==> src/rtl/apb_stream_regs.sv <==
// APB slave register bank: control/status, interrupts, config and read-only
// words, plus block-wide write streams (push) and read streams (pop) that
// back-pressure the bus with wait states and time out into PSLVERR.
//
// Handshake rules:
//   APB: a transfer completes in the first PSEL&&PENABLE cycle with PREADY=1.
//   Stream: wr_valid_o/rd_valid_i mark a block; it transfers on a cycle where
//   valid&&ready. wr_valid_o holds with stable data until wr_ready_i.
//   rd_ready_o is a single-cycle pop of the head block.
module apb_stream_regs #(
  parameter int APB_AW        = 10,
  parameter int APB_DW        = 32,
  parameter int BlkWidth      = 64,
  parameter int NumWr         = 2,
  parameter int NumRd         = 1,
  parameter int CfgWords      = 8,
  parameter int RoWords       = 4,
  parameter int TimeoutCycles = 255
) (
  input  logic                         clk,
  input  logic                         rst_n,
  input  logic [APB_AW-1:0]            PADDR,
  input  logic                         PSEL,
  input  logic                         PENABLE,
  input  logic                         PWRITE,
  input  logic [APB_DW-1:0]            PWDATA,
  output logic [APB_DW-1:0]            PRDATA,
  output logic                         PREADY,
  output logic                         PSLVERR,
  output logic                         start_o,
  output logic [APB_DW-2:0]            ctrl_o,
  output logic [CfgWords*APB_DW-1:0]   cfg_o,
  input  logic [RoWords*APB_DW-1:0]    ro_i,
  input  logic                         ready_i,
  input  logic                         tag_valid_i,
  output logic [NumWr*BlkWidth-1:0]    wr_data_o,
  output logic [NumWr-1:0]             wr_valid_o,
  input  logic [NumWr-1:0]             wr_ready_i,
  input  logic [NumRd*BlkWidth-1:0]    rd_data_i,
  input  logic [NumRd-1:0]             rd_valid_i,
  output logic [NumRd-1:0]             rd_ready_o,
  output logic                         irq_o
);

  localparam int W            = BlkWidth / APB_DW;
  localparam int BYTE_SH      = $clog2(APB_DW / 8);
  localparam int IDX_CTRL     = 0;
  localparam int IDX_STATUS   = 1;
  localparam int IDX_IRQ_EN   = 2;
  localparam int IDX_IRQ_STAT = 3;
  localparam int CFG_BASE     = 4;
  localparam int RO_BASE      = CFG_BASE + CfgWords;
  localparam int WR_BASE      = RO_BASE + RoWords;
  localparam int RD_BASE      = WR_BASE + NumWr * W;
  localparam int REG_NO       = RD_BASE + NumRd * W;
  localparam int CNT_W        = $clog2(TimeoutCycles + 1);

  // Storage
  logic [APB_DW-2:0] ctrl_q;
  logic [2:0]        irq_en;
  logic [2:0]        irq_stat;
  logic              ready_d;
  logic              tag_d;
  logic [CNT_W-1:0]  wait_cnt;
  logic [APB_DW-1:0] cfg_q  [CfgWords];
  logic [APB_DW-1:0] wr_mem [NumWr][W];
  logic [W-1:0]      wr_mask [NumWr];
  logic [W-1:0]      rd_mask [NumRd];

  // Decode / handshake
  int                idx;
  logic              unaligned;
  logic              is_ro;
  logic              is_rd;
  logic              dec_err;
  logic              stall;
  logic [W-1:0]      wr_hit [NumWr];
  logic [W-1:0]      rd_hit [NumRd];
  logic [NumWr-1:0]  wr_any;
  logic [NumRd-1:0]  rd_any;
  logic [NumWr-1:0]  wr_push;
  logic              access;
  logic              timeout_hit;
  logic              done;
  logic              err;
  logic              wr_en;
  logic              rd_en;
  logic [APB_DW-1:0] rdata;
  logic [2:0]        irq_set;
  logic [2:0]        irq_clr;

  // Address decode, illegal-access detection and stream stall conditions
  always_comb begin
    idx       = int'(PADDR >> BYTE_SH);
    unaligned = (PADDR[BYTE_SH-1:0] != '0);
    is_ro     = (idx == IDX_STATUS) || ((idx >= RO_BASE) && (idx < WR_BASE));
    is_rd     = (idx >= RD_BASE) && (idx < REG_NO);
    dec_err   = unaligned || (idx >= REG_NO) || (PWRITE && (is_ro || is_rd));
    for (int s = 0; s < NumWr; s++) begin
      wr_hit[s] = '0;
      for (int w = 0; w < W; w++) wr_hit[s][w] = (idx == WR_BASE + s * W + w);
      wr_any[s] = |wr_hit[s];
    end
    for (int r = 0; r < NumRd; r++) begin
      rd_hit[r] = '0;
      for (int w = 0; w < W; w++) rd_hit[r][w] = (idx == RD_BASE + r * W + w);
      rd_any[r] = |rd_hit[r];
    end
    stall = 1'b0;
    for (int s = 0; s < NumWr; s++)
      if (PWRITE && wr_any[s] && wr_valid_o[s]) stall = 1'b1;
    for (int r = 0; r < NumRd; r++)
      if (!PWRITE && rd_any[r] && !rd_valid_i[r]) stall = 1'b1;
    if (dec_err) stall = 1'b0;
  end

  assign access      = PSEL && PENABLE;
  assign timeout_hit = stall && (wait_cnt == CNT_W'(TimeoutCycles));
  assign done        = access && (!stall || timeout_hit);
  assign err         = done && (dec_err || timeout_hit);
  assign wr_en       = done && PWRITE && !err;
  assign rd_en       = done && !PWRITE && !err;

  assign PREADY  = done;
  assign PSLVERR = err;
  assign PRDATA  = rd_en ? rdata : '0;

  // Read data mux over the whole register map
  always_comb begin
    rdata = '0;
    if (idx == IDX_CTRL)     rdata = {ctrl_q, 1'b0};
    if (idx == IDX_STATUS)   rdata = APB_DW'({rd_valid_i, wr_valid_o, tag_valid_i, ready_i});
    if (idx == IDX_IRQ_EN)   rdata = APB_DW'(irq_en);
    if (idx == IDX_IRQ_STAT) rdata = APB_DW'(irq_stat);
    for (int k = 0; k < CfgWords; k++)
      if (idx == CFG_BASE + k) rdata = cfg_q[k];
    for (int k = 0; k < RoWords; k++)
      if (idx == RO_BASE + k) rdata = ro_i[(RoWords-k)*APB_DW-1 -: APB_DW];
    for (int s = 0; s < NumWr; s++)
      for (int w = 0; w < W; w++)
        if (wr_hit[s][w]) rdata = wr_mem[s][w];
    for (int r = 0; r < NumRd; r++)
      for (int w = 0; w < W; w++)
        if (rd_hit[r][w]) rdata = rd_data_i[r*BlkWidth + (W-w)*APB_DW - 1 -: APB_DW];
  end

  // Block completion: last word accessed and every word of the block seen
  always_comb begin
    for (int s = 0; s < NumWr; s++)
      wr_push[s] = wr_en && wr_hit[s][W-1] && (&(wr_mask[s] | wr_hit[s]));
    for (int r = 0; r < NumRd; r++)
      rd_ready_o[r] = rd_en && rd_hit[r][W-1] && (&(rd_mask[r] | rd_hit[r]));
  end

  // Interrupt events and write-1-to-clear; setting wins over clearing
  always_comb begin
    irq_set = {err, tag_valid_i & ~tag_d, ready_i & ~ready_d};
    irq_clr = (wr_en && (idx == IDX_IRQ_STAT)) ? PWDATA[2:0] : 3'b000;
  end

  // Control, interrupt state and the wait-state counter
  always_ff @(posedge clk or negedge rst_n) begin
    if (!rst_n) begin
      ctrl_q   <= '0;
      start_o  <= 1'b0;
      irq_en   <= '0;
      irq_stat <= '0;
      irq_o    <= 1'b0;
      ready_d  <= 1'b0;
      tag_d    <= 1'b0;
      wait_cnt <= '0;
    end else begin
      start_o <= wr_en && (idx == IDX_CTRL) && PWDATA[0];
      if (wr_en && (idx == IDX_CTRL))   ctrl_q <= PWDATA[APB_DW-1:1];
      if (wr_en && (idx == IDX_IRQ_EN)) irq_en <= PWDATA[2:0];
      irq_stat <= (irq_stat & ~irq_clr) | irq_set;
      irq_o    <= |(irq_stat & irq_en);
      ready_d  <= ready_i;
      tag_d    <= tag_valid_i;
      wait_cnt <= (access && stall && !timeout_hit) ? wait_cnt + CNT_W'(1) : '0;
    end
  end

  // Config words
  always_ff @(posedge clk or negedge rst_n) begin
    if (!rst_n) begin
      for (int k = 0; k < CfgWords; k++) cfg_q[k] <= '0;
    end else begin
      for (int k = 0; k < CfgWords; k++)
        if (wr_en && (idx == CFG_BASE + k)) cfg_q[k] <= PWDATA;
    end
  end

  // Write streams: word capture, written mask and registered valid
  always_ff @(posedge clk or negedge rst_n) begin
    if (!rst_n) begin
      wr_valid_o <= '0;
      for (int s = 0; s < NumWr; s++) begin
        wr_mask[s] <= '0;
        for (int w = 0; w < W; w++) wr_mem[s][w] <= '0;
      end
    end else begin
      for (int s = 0; s < NumWr; s++) begin
        for (int w = 0; w < W; w++)
          if (wr_en && wr_hit[s][w]) wr_mem[s][w] <= PWDATA;
        if (wr_push[s]) begin
          wr_mask[s]    <= '0;
          wr_valid_o[s] <= 1'b1;
        end else begin
          if (wr_en && wr_any[s]) wr_mask[s] <= wr_mask[s] | wr_hit[s];
          if (wr_valid_o[s] && wr_ready_i[s]) wr_valid_o[s] <= 1'b0;
        end
      end
    end
  end

  // Read streams: read mask, cleared on pop
  always_ff @(posedge clk or negedge rst_n) begin
    if (!rst_n) begin
      for (int r = 0; r < NumRd; r++) rd_mask[r] <= '0;
    end else begin
      for (int r = 0; r < NumRd; r++) begin
        if (rd_ready_o[r])            rd_mask[r] <= '0;
        else if (rd_en && rd_any[r])  rd_mask[r] <= rd_mask[r] | rd_hit[r];
      end
    end
  end

  assign ctrl_o = ctrl_q;

  // Lowest address holds the most significant word
  for (genvar k = 0; k < CfgWords; k++) begin : g_cfg
    assign cfg_o[(CfgWords-k)*APB_DW-1 -: APB_DW] = cfg_q[k];
  end
  for (genvar s = 0; s < NumWr; s++) begin : g_wr
    for (genvar w = 0; w < W; w++) begin : g_word
      assign wr_data_o[s*BlkWidth + (W-w)*APB_DW - 1 -: APB_DW] = wr_mem[s][w];
    end
  end

endmodule

==> config.mk <==
export PLATFORM = asap7
export DESIGN_NAME = apb_stream_regs
export DESIGN_NICKNAME = d
export VERILOG_FILES = /design/src/rtl/apb_stream_regs.sv
export SDC_FILE = /design/constraint.sdc
export NUM_CORES = 1
export LEC_CHECK = 0
export BUFFER_PORTS_ARGS = -buffer_cell BUFx4_ASAP7_75t_R
export CORE_AREA = 1.2 1.2 30.2 36.2
export CORNER = WC
export DETAILED_ROUTE_END_ITERATION = 16
export DIE_AREA = 0 0 31.4 37.4
export GPL_TIMING_DRIVEN = 0
export PLACE_DENSITY = 0.59
export SETUP_SLACK_MARGIN = 2.0
export SLEW_MARGIN = 20
export SYNTH_ARGS = -nofsm -noshare
export SYNTH_HDL_FRONTEND = slang
export SYNTH_SLANG_ARGS = --single-unit
==> constraint.sdc <==
# times in ps, capacitances in fF
create_clock -name clk -period 1830 [get_ports clk]
set_input_delay 274.5 -clock clk [delete_from_list [all_inputs] [get_ports clk]]
set_output_delay 274.5 -clock clk [all_outputs]
set_load 5 [all_outputs]
==> qor.yml, run 1 <==
run_status:
  status: "finished, final reports clean"
route:
  detailroute.wirelength.m3_mm: 8.69
  vias: 35394
  drt-m2-wl_mm: 5.80
  wl_mm: 18.6
  wl_per_cell_um: 4.57
  wl_m4_mm: 2.93
  viasPerCell: 8.69
  routed.top_layer: "M7"
  drt-initial-drc-count: 1175
  firstDrtPassIters: 6
  ant_nets: 0
  drc_errors: 0
yosys:
  synthArstFlopShare_pct: 100
  synth_seq_cells: 438
  post-synth-top-area-cell: "DFFASRHQNx1"
  synth.most_common_cell: "DFFASRHQNx1"
  syn_inst: 2565
  synth_seq_area_share_pct: 47.3
  syn_area_sq_um: 351
  ys_types: 48
  syn_avg_cell_area_sq_um: 0.137
  yosys_warnings: 1
  ys.flop_type: "DFFASRHQNx1"
  yosys-top-cells-area: "DFFASRHQNx1 47%, AO21x1 8.4%, AND3x1 7.7%"
  synth_top_area_share_pct: 47.3
  synth_commonest_cells: "438 x DFFASRHQNx1, 436 x INVx1, 337 x AO21x1"
clock_network:
  cts_tree: "done"
  cts-root-buf: "BUFx8"
  h-tree-depth: 1
  clk_latency_ps: 151
  clk_pin_slew_worst_paths_ps: 25
  clockBufferDepth: 3
  cts_buffers: 26
  hold_buffers: 0
  postCtsResizedCells: 0
  cts_sinks: 438
  post-cts-setup-buffers: 0
critical_path:
  critical_path_buf_inv_count: 6
  regToRegSetupSlack_ps: 1129
  crit_path_top_delay_cell: "AND5x1"
  required_ps: 1556
  crit_path_frequent_cell: "BUFx2"
  start_kind: "input pin"
  crit_fanout: 10
  critPathCaptureType: "output port"
  arrival_ps: 1080
  timing.rr.end: "rd_mask[0]$_DFFE_PN0P_"
  timing.rr.start: "wr_valid_o[1]$_DFFE_PN0P_"
  cp_cell_sequence: "BUFx4 -> NOR3x1 -> BUFx2 -> AND5x1 -> AND2x2 -> BUFx2 -> BUFx3 -> AOI221x1 -> OA211x2 -> NAND2x1 -> OA211x2 -> BUFx2 -> BUFx4"
  cpPeakStageDelay_ps: 142
  criticalPathCategory: "in -> out"
  r2r_cells: 9
  cp_top_family: "buffers and inverters"
global_route:
  first_global_vias: 28291
  grt.overflow.total: 0
  grt_start_max_net_pins: 74
  track_usage_pct: 18.1
  grt_pass1_wl_mm: 23.9
final_layout:
  fillers: 5554
  drive_above_1_share_pct: 35.2
  syn2layout_area_growth_pct: 32.2
  utilization_pct: 46.0
  diodes: 0
  stdcell_area_sq_um: 464
  nNetsFinal: 3975
die:
  row_count: 129
  start_util_pct: 34.8
  ios: 698
  die_x_um: 31.4
  die_y_um: 37.4
  core_sq_um: 1010
  fp.dieArea_sq_um: 1170
timing:
  finalSetupViolCount: 0
  slew_violations: 0
  fin_ws_ps: 475
  maxSlewHeadroom_pct: 29.6
  finalCritPeriodShare_pct: 74.0
  finalClockSkew_ps: 16.3
  rsz0062_at_grt: "false"
  fmax_mhz: 738
  hold_viol: 0
  tightest_slew_ps: 225
  period_minus_slack_ps: 1355
  final.setup.tns_ps: 0
power:
  power_density_nw_per_um2: 765
  power.total_w: 0.000354
  ir_drop_mv: 0.712
  leakagePower_nw: 6550
hold_path:
  min_path_type: "reg -> reg"
  hold-path-endpoint: "irq_stat[1]$_DFF_PN0_"
  hold_depth: 2
  min_from: "tag_d$_DFF_PN0_"
placement:
  placement.io_buffers: 695
  place_area_sq_um: 453
  routabilityCongestion: 0.670
  dp_worst_setup_slack_ps: 517
  place_hpwl_mm: 14.6
job:
  maxCapViolations: 0
-- worst max-delay path by stage --
stage | endpoint | startpoint | cells past startpoint | slack (ps)
floorplan | PRDATA[6] | PADDR[9] | 10 | 814
global placement | PRDATA[31] | PADDR[9] | 13 | 521
detailed placement | PRDATA[31] | PADDR[9] | 13 | 517
CTS | PRDATA[31] | PADDR[9] | 13 | 515
global route | PRDATA[31] | PADDR[9] | 13 | 488
finish | PRDATA[31] | PADDR[9] | 13 | 475
-- cells in the final DEF, fill, tap and decap left out, types with 6 or more instances in the layout --
| cell | n |
|---|---|
| OR2x2 | 12 |
| AO222x2 | 17 |
| INVx3 | 9 |
| BUFx3 | 26 |
| OA21x2 | 144 |
| OAI22x1 | 15 |
| AOI22x1 | 13 |
| OA211x2 | 45 |
| BUFx16f | 23 |
| BUFx2 | 231 |
| DFFASRHQNx1 | 438 |
| AND4x1 | 7 |
| OR5x1 | 9 |
| AOI21x1 | 15 |
| BUFx24 | 6 |
| NAND2x1 | 130 |
| NOR2x1 | 27 |
| AO21x1 | 337 |
| OAI21x1 | 14 |
| INVx1 | 436 |
| AND5x1 | 7 |
| AND3x1 | 307 |
| OR4x1 | 37 |
| BUFx4 | 694 |
| OR3x1 | 38 |
| AO22x1 | 13 |
| TIEHIx1 | 438 |
| OA222x2 | 30 |
| AO221x1 | 52 |
| AO32x1 | 88 |
| OR4x2 | 7 |
| AND2x2 | 21 |
| BUFx8 | 10 |
| OA22x2 | 16 |
-- where the power goes --
group           total, W  internal, W  switching (W)  leakage, nW
sequential      0.000140     0.000139   0.0000000720          938
combinational  0.0000436    0.0000144      0.0000238         5400
clock           0.000171    0.0000853      0.0000855          213
total           0.000354     0.000238       0.000109         6550
-- cell type report --
class	count	area [sq um]	area share (%)
Timing Repair Buffer	701	73.7	15.9
Sequential cell	438	166	35.8
Clock inverter	12	1.47	0.318
Clock buffer	36	9.20	1.98
Inverter	439	19.3	4.17
Tie cell	438	19.2	4.13
Multi-Input combinational cell	1423	145	31.2
Buffer	264	20.6	4.45
Tap cell	323	9.42	2.03
-- logic make-up after synthesis --
| family | after synthesis | share of synthesized area (%) |
|---|---|---|
| DFF | 438 | 47.3 |
| and+or+nand+nor | 611 | 15.7 |
| other | 1 | 0.0125 |
| AOI/OAI and AO/OA | 811 | 25.5 |
| xor gates and xnor gates | 1 | 0.0457 |
| buffers and inverters | 703 | 11.4 |
-- worst min-delay path: stages (launching register included) --
cell and delay (ps):
DFFASRHQNx1 83, INVx1 19, OAI22x1 14
-- per-layer routing --
layer / GRT usage [%] / vias to the layer above
M7: 0.132 / -
M6: 0.162 / 2
M5: 6.46 / 20
M4: 9.04 / 725
M3: 36.3 / 3887
M2: 37.0 / 19996
M1: - / 10764
-- registers in the layout, summed over array words and instances, names as in the netlist --
| register | count |
|---|---|
| wr_valid_o | 2 |
| irq_en | 3 |
| irq_stat | 3 |
| ready_d | 1 |
| start_o | 1 |
| cfg_o | 256 |
| ctrl_o | 31 |
| wait_cnt | 8 |
| irq_o | 1 |
| tag_d | 1 |
| wr_data_o | 128 |
| rd_mask | 1 |
| wr_mask | 2 |
-- metrics by stage --
stage / hold WS (ps) / std cells
global placement: 88.4 / 4020
floorplan: 83.7 / 3002
global route: 85.6 / 4074
finish: 79.7 / 4074
detailed placement: 88.7 / 4026
CTS: 80.6 / 4074
No activity file was read; power rests on OpenSTA's default activity.
==> run 2, diff against run 1 <==
--- a/config.mk
+++ b/config.mk
@@ -5,13 +5,14 @@
 export SDC_FILE = /design/constraint.sdc
 export NUM_CORES = 1
 export LEC_CHECK = 0
+export ABC_AREA = 1
 export BUFFER_PORTS_ARGS = -buffer_cell BUFx4_ASAP7_75t_R
-export CORE_AREA = 1.2 1.2 30.2 36.2
+export CORE_AREA = 1.2 1.2 31.9 38.2
 export CORNER = WC
 export DETAILED_ROUTE_END_ITERATION = 16
-export DIE_AREA = 0 0 31.4 37.4
+export DIE_AREA = 0 0 33.1 39.4
 export GPL_TIMING_DRIVEN = 0
-export PLACE_DENSITY = 0.59
+export PLACE_DENSITY = 0.6
 export SETUP_SLACK_MARGIN = 2.0
 export SLEW_MARGIN = 20
 export SYNTH_ARGS = -nofsm -noshare
==> constraint.sdc (replaced) <==
# times in ps, capacitances in fF
create_clock -name clk -period 1090 [get_ports clk]
set_input_delay 163.5 -clock clk [delete_from_list [all_inputs] [get_ports clk]]
set_output_delay 163.5 -clock clk [all_outputs]
set_load 5 [all_outputs]
==> run 2 against run 1 <==
Sequential share of layout area is 2.9 points lower. Critical path depth is 1 higher. Global-route usage is 2.0 points lower. First-iteration DRC count is 48% lower.
==> qor.yml, run 2 <==
timing:
  maxSlewHeadroom_pct: 32.2
  finalClockSkew_ps: 20.0
  hold_viol: 0
  final.setup.tns_ps: 0
  rsz0062_at_grt: "false"
  finalSetupViolCount: 0
  fmax_mhz: 961
  finalCritPeriodShare_pct: 95.5
  tightest_slew_ps: 217
  period_minus_slack_ps: 1041
  slew_violations: 0
global_route:
  track_usage_pct: 16.2
  grt_start_max_net_pins: 74
  grt_pass1_wl_mm: 24.0
  first_global_vias: 28669
  grt.overflow.total: 0
die:
  start_util_pct: 34.8
  die_x_um: 33.1
  die_y_um: 39.4
  ios: 698
  core_sq_um: 1120
  row_count: 136
  fp.dieArea_sq_um: 1300
route:
  wl_per_cell_um: 4.31
  detailroute.wirelength.m3_mm: 8.58
  drt-initial-drc-count: 608
  drt-m2-wl_mm: 6.23
  viasPerCell: 8.26
  vias: 35033
  firstDrtPassIters: 6
  wl_m4_mm: 2.57
  wl_mm: 18.3
  drc_errors: 0
  ant_nets: 0
final_layout:
  final_common_cell: "OAI21x1"
  syn2layout_area_growth_pct: 29.2
  drive_above_1_share_pct: 27.7
  nNetsFinal: 4126
  stdcell_area_sq_um: 505
  largest_register_ffs: 256
  diodes: 0
  utilization_pct: 44.9
  mostFrequentLayoutCells: "821 x OAI21x1, 702 x BUFx4, 498 x INVx1, 438 x DFFASRHQNx1, 438 x TIEHIx1"
  fillers: 6018
placement:
  placement.io_buffers: 696
  routabilityCongestion: 0.665
  place_area_sq_um: 494
  place_hpwl_mm: 14.6
critical_path:
  critical_path_buf_inv_count: 2
  crit_path_top_delay_cell: "DFFASRHQNx1"
  required_ps: 927
  critPathCaptureType: "output port"
  crit_fanout: 10
  timing.rr.end: "wr_data_o[29]$_DFFE_PN0P_"
  timing.rr.start: "wait_cnt[0]$_DFF_PN0_"
  cp_cell_sequence: "NOR2x1 -> AND2x2 -> NAND2x2 -> NOR2x1 -> NAND2x1 -> NOR2x1 -> NAND2x1 -> AOI21x1 -> NAND2x1 -> NOR2x2 -> BUFx3 -> OAI21x1 -> AOI21x1 -> BUFx4"
  arrival_ps: 877
  cp_top_family: "simple AND/OR/NAND/NOR gates"
  criticalPathCategory: "reg -> out"
  r2r_cells: 14
  start_kind: "register"
  cpPeakStageDelay_ps: 109
  regToRegSetupSlack_ps: 379
yosys:
  synth.most_common_cell: "OAI21x1"
  yosys_warnings: 1
  synthArstFlopShare_pct: 100
  yosys-top-cells-area: "DFFASRHQNx1 42%, OAI21x1 25%, INVx1 5.6%"
  synth_seq_cells: 438
  synth_commonest_cells: "821 x OAI21x1, 498 x INVx1, 438 x DFFASRHQNx1"
  syn_avg_cell_area_sq_um: 0.144
  ys_types: 38
  post-synth-top-area-cell: "DFFASRHQNx1"
  synth_seq_area_share_pct: 42.5
  ys.flop_type: "DFFASRHQNx1"
  synth_top_area_share_pct: 42.5
  syn_area_sq_um: 391
  syn_inst: 2713
hold_path:
  min_path_type: "in -> async"
power:
  ir_drop_mv: 1.01
  leakagePower_nw: 7250
  power_density_nw_per_um2: 1140
clock_network:
  cts-root-buf: "BUFx8"
  clockBufferDepth: 3
  cts_buffers: 27
  cts_tree: "done"
  hold_buffers: 0
  postCtsResizedCells: 0
  clk_latency_ps: 151
  h-tree-depth: 1
  clk_pin_slew_worst_paths_ps: 24
  post-cts-setup-buffers: 0
  cts_sinks: 438
job:
  maxCapViolations: 0
run_status:
  status: "finished, final reports clean"
run 2: routing by layer:
metal | vias up | part of all wire [%] | GRT usage (%)
M3 | 3280 | 47 | 32.2
M4 | 521 | 14 | 7.85
M7 | - | 0.011 | 0
M5 | 20 | 4.8 | 4.45
M6 | 10 | 0.016 | 0
M2 | 20197 | 34 | 34.9
M1 | 11005 | - | -
run 2: worst max-delay path by stage:
stage | from | to | slack (ps) | cells after the start
floorplan | PADDR[3] | PRDATA[10] | 276 | 15
global placement | PADDR[5] | PRDATA[12] | 87 | 13
detailed placement | PADDR[5] | PRDATA[12] | 82 | 13
CTS | wait_cnt[0]$_DFF_PN0_ | PRDATA[23] | 57 | 14
global route | wait_cnt[0]$_DFF_PN0_ | PRDATA[22] | 17 | 14
finish | wait_cnt[0]$_DFF_PN0_ | PRDATA[22] | 49 | 14
run 2: final cells by class:
| cell class | instances | area [sq um] | area share, % |
|---|---|---|---|
| Multi-Input combinational cell | 1537 | 176 | 34.9 |
| Sequential cell | 438 | 166 | 32.9 |
| Inverter | 502 | 22.2 | 4.39 |
| Timing Repair Buffer | 703 | 74.2 | 14.7 |
| Clock buffer | 38 | 9.89 | 1.96 |
| Clock inverter | 9 | 0.758 | 0.150 |
| Tap cell | 341 | 9.94 | 1.97 |
| Tie cell | 438 | 19.2 | 3.80 |
| Buffer | 235 | 26.5 | 5.25 |
run 2: kinds of logic after synthesis:
group	Yosys count	synth area share, %
DFF	438	42.5
AOI/OAI and AO/OA	1198	36.5
buffers and inverters	737	12.5
other	1	0.0112
and+or+nand+nor	338	8.52
xor gates and xnor gates	1	0.0410
run 2: power breakdown:
group          switching, W  internal [W]  total (W)
Clock              0.000145      0.000152   0.000297
Combinational     0.0000439     0.0000229  0.0000731
Sequential     0.0000000926      0.000202   0.000203
Total              0.000189      0.000377   0.000573
run 2: per-stage QoR:
stage | worst slack [ps] | hold slack (ps) | std cells | total power [W]
CTS | 57.1 | 7.17 | 4241 | 0.000570
detailed placement | 82.5 | 83.3 | 4194 | 0.000280
global placement | 86.6 | 82.3 | 4187 | 0.000277
floorplan | 276 | 78.8 | 3150 | 0.000238
global route | 17.3 | 4.42 | 4241 | 0.000585
finish | 49.2 | 11.8 | 4241 | 0.000573
==> run 3, diff against run 2 <==
--- a/config.mk
+++ b/config.mk
@@ -5,14 +5,13 @@
 export SDC_FILE = /design/constraint.sdc
 export NUM_CORES = 1
 export LEC_CHECK = 0
-export ABC_AREA = 1
 export BUFFER_PORTS_ARGS = -buffer_cell BUFx4_ASAP7_75t_R
-export CORE_AREA = 1.2 1.2 31.9 38.2
+export CORE_AREA = 1.2 1.2 30.2 36.2
 export CORNER = WC
 export DETAILED_ROUTE_END_ITERATION = 16
-export DIE_AREA = 0 0 33.1 39.4
+export DIE_AREA = 0 0 31.4 37.4
 export GPL_TIMING_DRIVEN = 0
-export PLACE_DENSITY = 0.6
+export PLACE_DENSITY = 0.61
 export SETUP_SLACK_MARGIN = 2.0
 export SLEW_MARGIN = 20
 export SYNTH_ARGS = -nofsm -noshare
==> run 3 against run 2 <==
Flip-flop and latch count did not move. Maximum frequency fell by 2.7%. Setup slack got worse by 28 ps. Critical path type is now in -> out. Highest routed layer unchanged.
==> qor.yml, run 3 (synthesized netlist as in run 1, its figures left out) <==
timing:
  hold_viol: 0
  rsz0062_at_grt: "false"
  finalCritPeriodShare_pct: 98.1
  period_minus_slack_ps: 1069
  fmax_mhz: 935
  finalSetupViolCount: 0
  tightest_slew_ps: 211
  finalClockSkew_ps: 14.3
  maxSlewHeadroom_pct: 34.1
  slew_violations: 0
  final.setup.tns_ps: 0
final_layout:
  fillers: 5424
  multiInputGateArea_sq_um: 145
  largest_register_ffs: 256
  final_common_cell: "BUFx4"
  syn2layout_area_growth_pct: 32.2
  register_area_sq_um: 166
  drive_above_1_share_pct: 35.2
  diodes: 0
  nNetsFinal: 3974
  mostFrequentLayoutCells: "694 x BUFx4, 438 x DFFASRHQNx1, 438 x TIEHIx1, 436 x INVx1, 337 x AO21x1"
clock_network:
  hold_buffers: 0
  cts_tree: "done"
  post-cts-setup-buffers: 0
  h-tree-depth: 1
  clk_latency_ps: 144
  clockBufferDepth: 3
  cts-root-buf: "BUFx8"
  cts_sinks: 438
  clk_pin_slew_worst_paths_ps: 27
  cts_buffers: 25
run_status:
  status: "finished, final reports clean"
critical_path:
  regToRegSetupSlack_ps: 403
  arrival_ps: 906
  criticalPathCategory: "in -> out"
  start_kind: "input pin"
  required_ps: 927
  cp_cell_sequence: "BUFx4 -> NOR3x1 -> BUFx2 -> AND5x2 -> AND2x2 -> BUFx2 -> BUFx3 -> AOI221x1 -> OA211x2 -> NAND2x1 -> OA211x2 -> BUFx2 -> BUFx4"
  r2r_cells: 9
  crit_path_top_delay_cell: "AND5x2"
  timing.rr.end: "rd_mask[0]$_DFFE_PN0P_"
  critical_path_buf_inv_count: 6
  critPathCaptureType: "output port"
  crit_fanout: 10
  cp_top_family: "buffers and inverters"
  crit_path_frequent_cell: "BUFx2"
  cpPeakStageDelay_ps: 105
  timing.rr.start: "wr_valid_o[1]$_DFFE_PN0P_"
die:
  ios: 698
  die_x_um: 31.4
  start_util_pct: 34.8
  fp.dieArea_sq_um: 1170
  die_y_um: 37.4
  core_sq_um: 1010
  row_count: 129
route:
  vias: 35280
  firstDrtPassIters: 7
  drt-initial-drc-count: 1095
  viasPerCell: 8.67
  wl_per_cell_um: 4.51
  wl_mm: 18.4
  ant_nets: 0
  drc_errors: 0
global_route:
  m3_usage_pct: 35.6
  track_usage_pct: 17.9
  gr-max-usage-layer: "M2"
  grt_start_max_net_pins: 70
  first_global_vias: 28048
  grt_use_m2_pct: 36.5
  grt.overflow.total: 0
  grt_pass1_wl_mm: 23.6
  grt_use_m4_pct: 9.61
hold_path:
  min_path_type: "in -> async"
placement:
  routabilityCongestion: 0.678
  placement.io_buffers: 695
  place_hpwl_mm: 14.6
power:
  power.total_w: 0.000589
  leakagePower_nw: 6550
  power_density_nw_per_um2: 1270
  ir_drop_mv: 1.30
job:
  maxCapViolations: 0
run 3: changes by cell type in the layout (fill, tap and decap cells not counted), sizes merged, moves of 30 or more:
cell   change
AOI22     -46
OR4       +44
INV       -61
AO21     +303
AO221     +40
NOR2      -68
OAI21    -807
OA211     +38
AOI21     -70
OA21     +105
OA222     +30
AND3     +266
run 3: power breakdown:
part	internal [W]	switching [W]
Combinational	0.0000242	0.0000397
Sequential	0.000233	0.000000119
Clock	0.000141	0.000144
Total	0.000399	0.000184
run 3: worst reg2reg max path, stage by stage (launching register included):
cell	delay (ps)
DFFASRHQNx1	130
NAND2x1	24
OA211x2	55
AO21x1	50
AO211x2	65
BUFx3	58
NOR2x1	97
BUFx2	112
NAND2x1	30
AOI22x1	26
run 3: worst max path at each step:
stage                                          from    endpoint  slack [ps]  depth (start not counted)
final                                      PADDR[9]  PRDATA[31]          21                         13
after global routing      wr_valid_o[1]$_DFFE_PN0P_  PRDATA[26]          25                         10
after CTS                                  PADDR[9]  PRDATA[31]          11                         13
after detailed placement                   PADDR[9]  PRDATA[31]          12                         13
after global placement                     PADDR[9]  PRDATA[31]           6                         13
after floorplan                            PADDR[9]   PRDATA[6]         296                         10
run 3: repair_timing:
action | in CTS | in global routing
hold endpoints to repair | 0 | 0
resized for setup | 0 | 2
endpoints found under the setup margin | 0 | 2
run 3: area by class of cell:
type	instances	share of cell area [%]
Timing Repair Buffer	701	15.9
Sequential cell	438	35.8
Multi-Input combinational cell	1423	31.2
Buffer	264	4.45
Tap cell	323	2.03
Clock buffer	33	1.93
Inverter	439	4.17
Clock inverter	12	0.311
Tie cell	438	4.13
run 3: metal layers:
layer,wire length [um],vias up
M7,21,-
M6,15,6
M5,1110,14
M4,3120,739
M3,8540,4170
M2,5580,19591
M1,-,10760
run 3: metrics by stage:
step / cell area, sq um / hold slack, ps / cells / setup slack (ps) / utilization, %
global placement: 450 / 87.7 / 4020 / 6.04 / 44.7
global route: 463 / 12.9 / 4071 / 25.1 / 46.0
floorplan: 370 / 83.7 / 3002 / 296 / -
finish: 463 / 20.8 / 4071 / 20.8 / 46.0
detailed placement: 453 / 87.4 / 4026 / 11.9 / 44.9
CTS: 463 / 10.8 / 4071 / 10.9 / 46.0
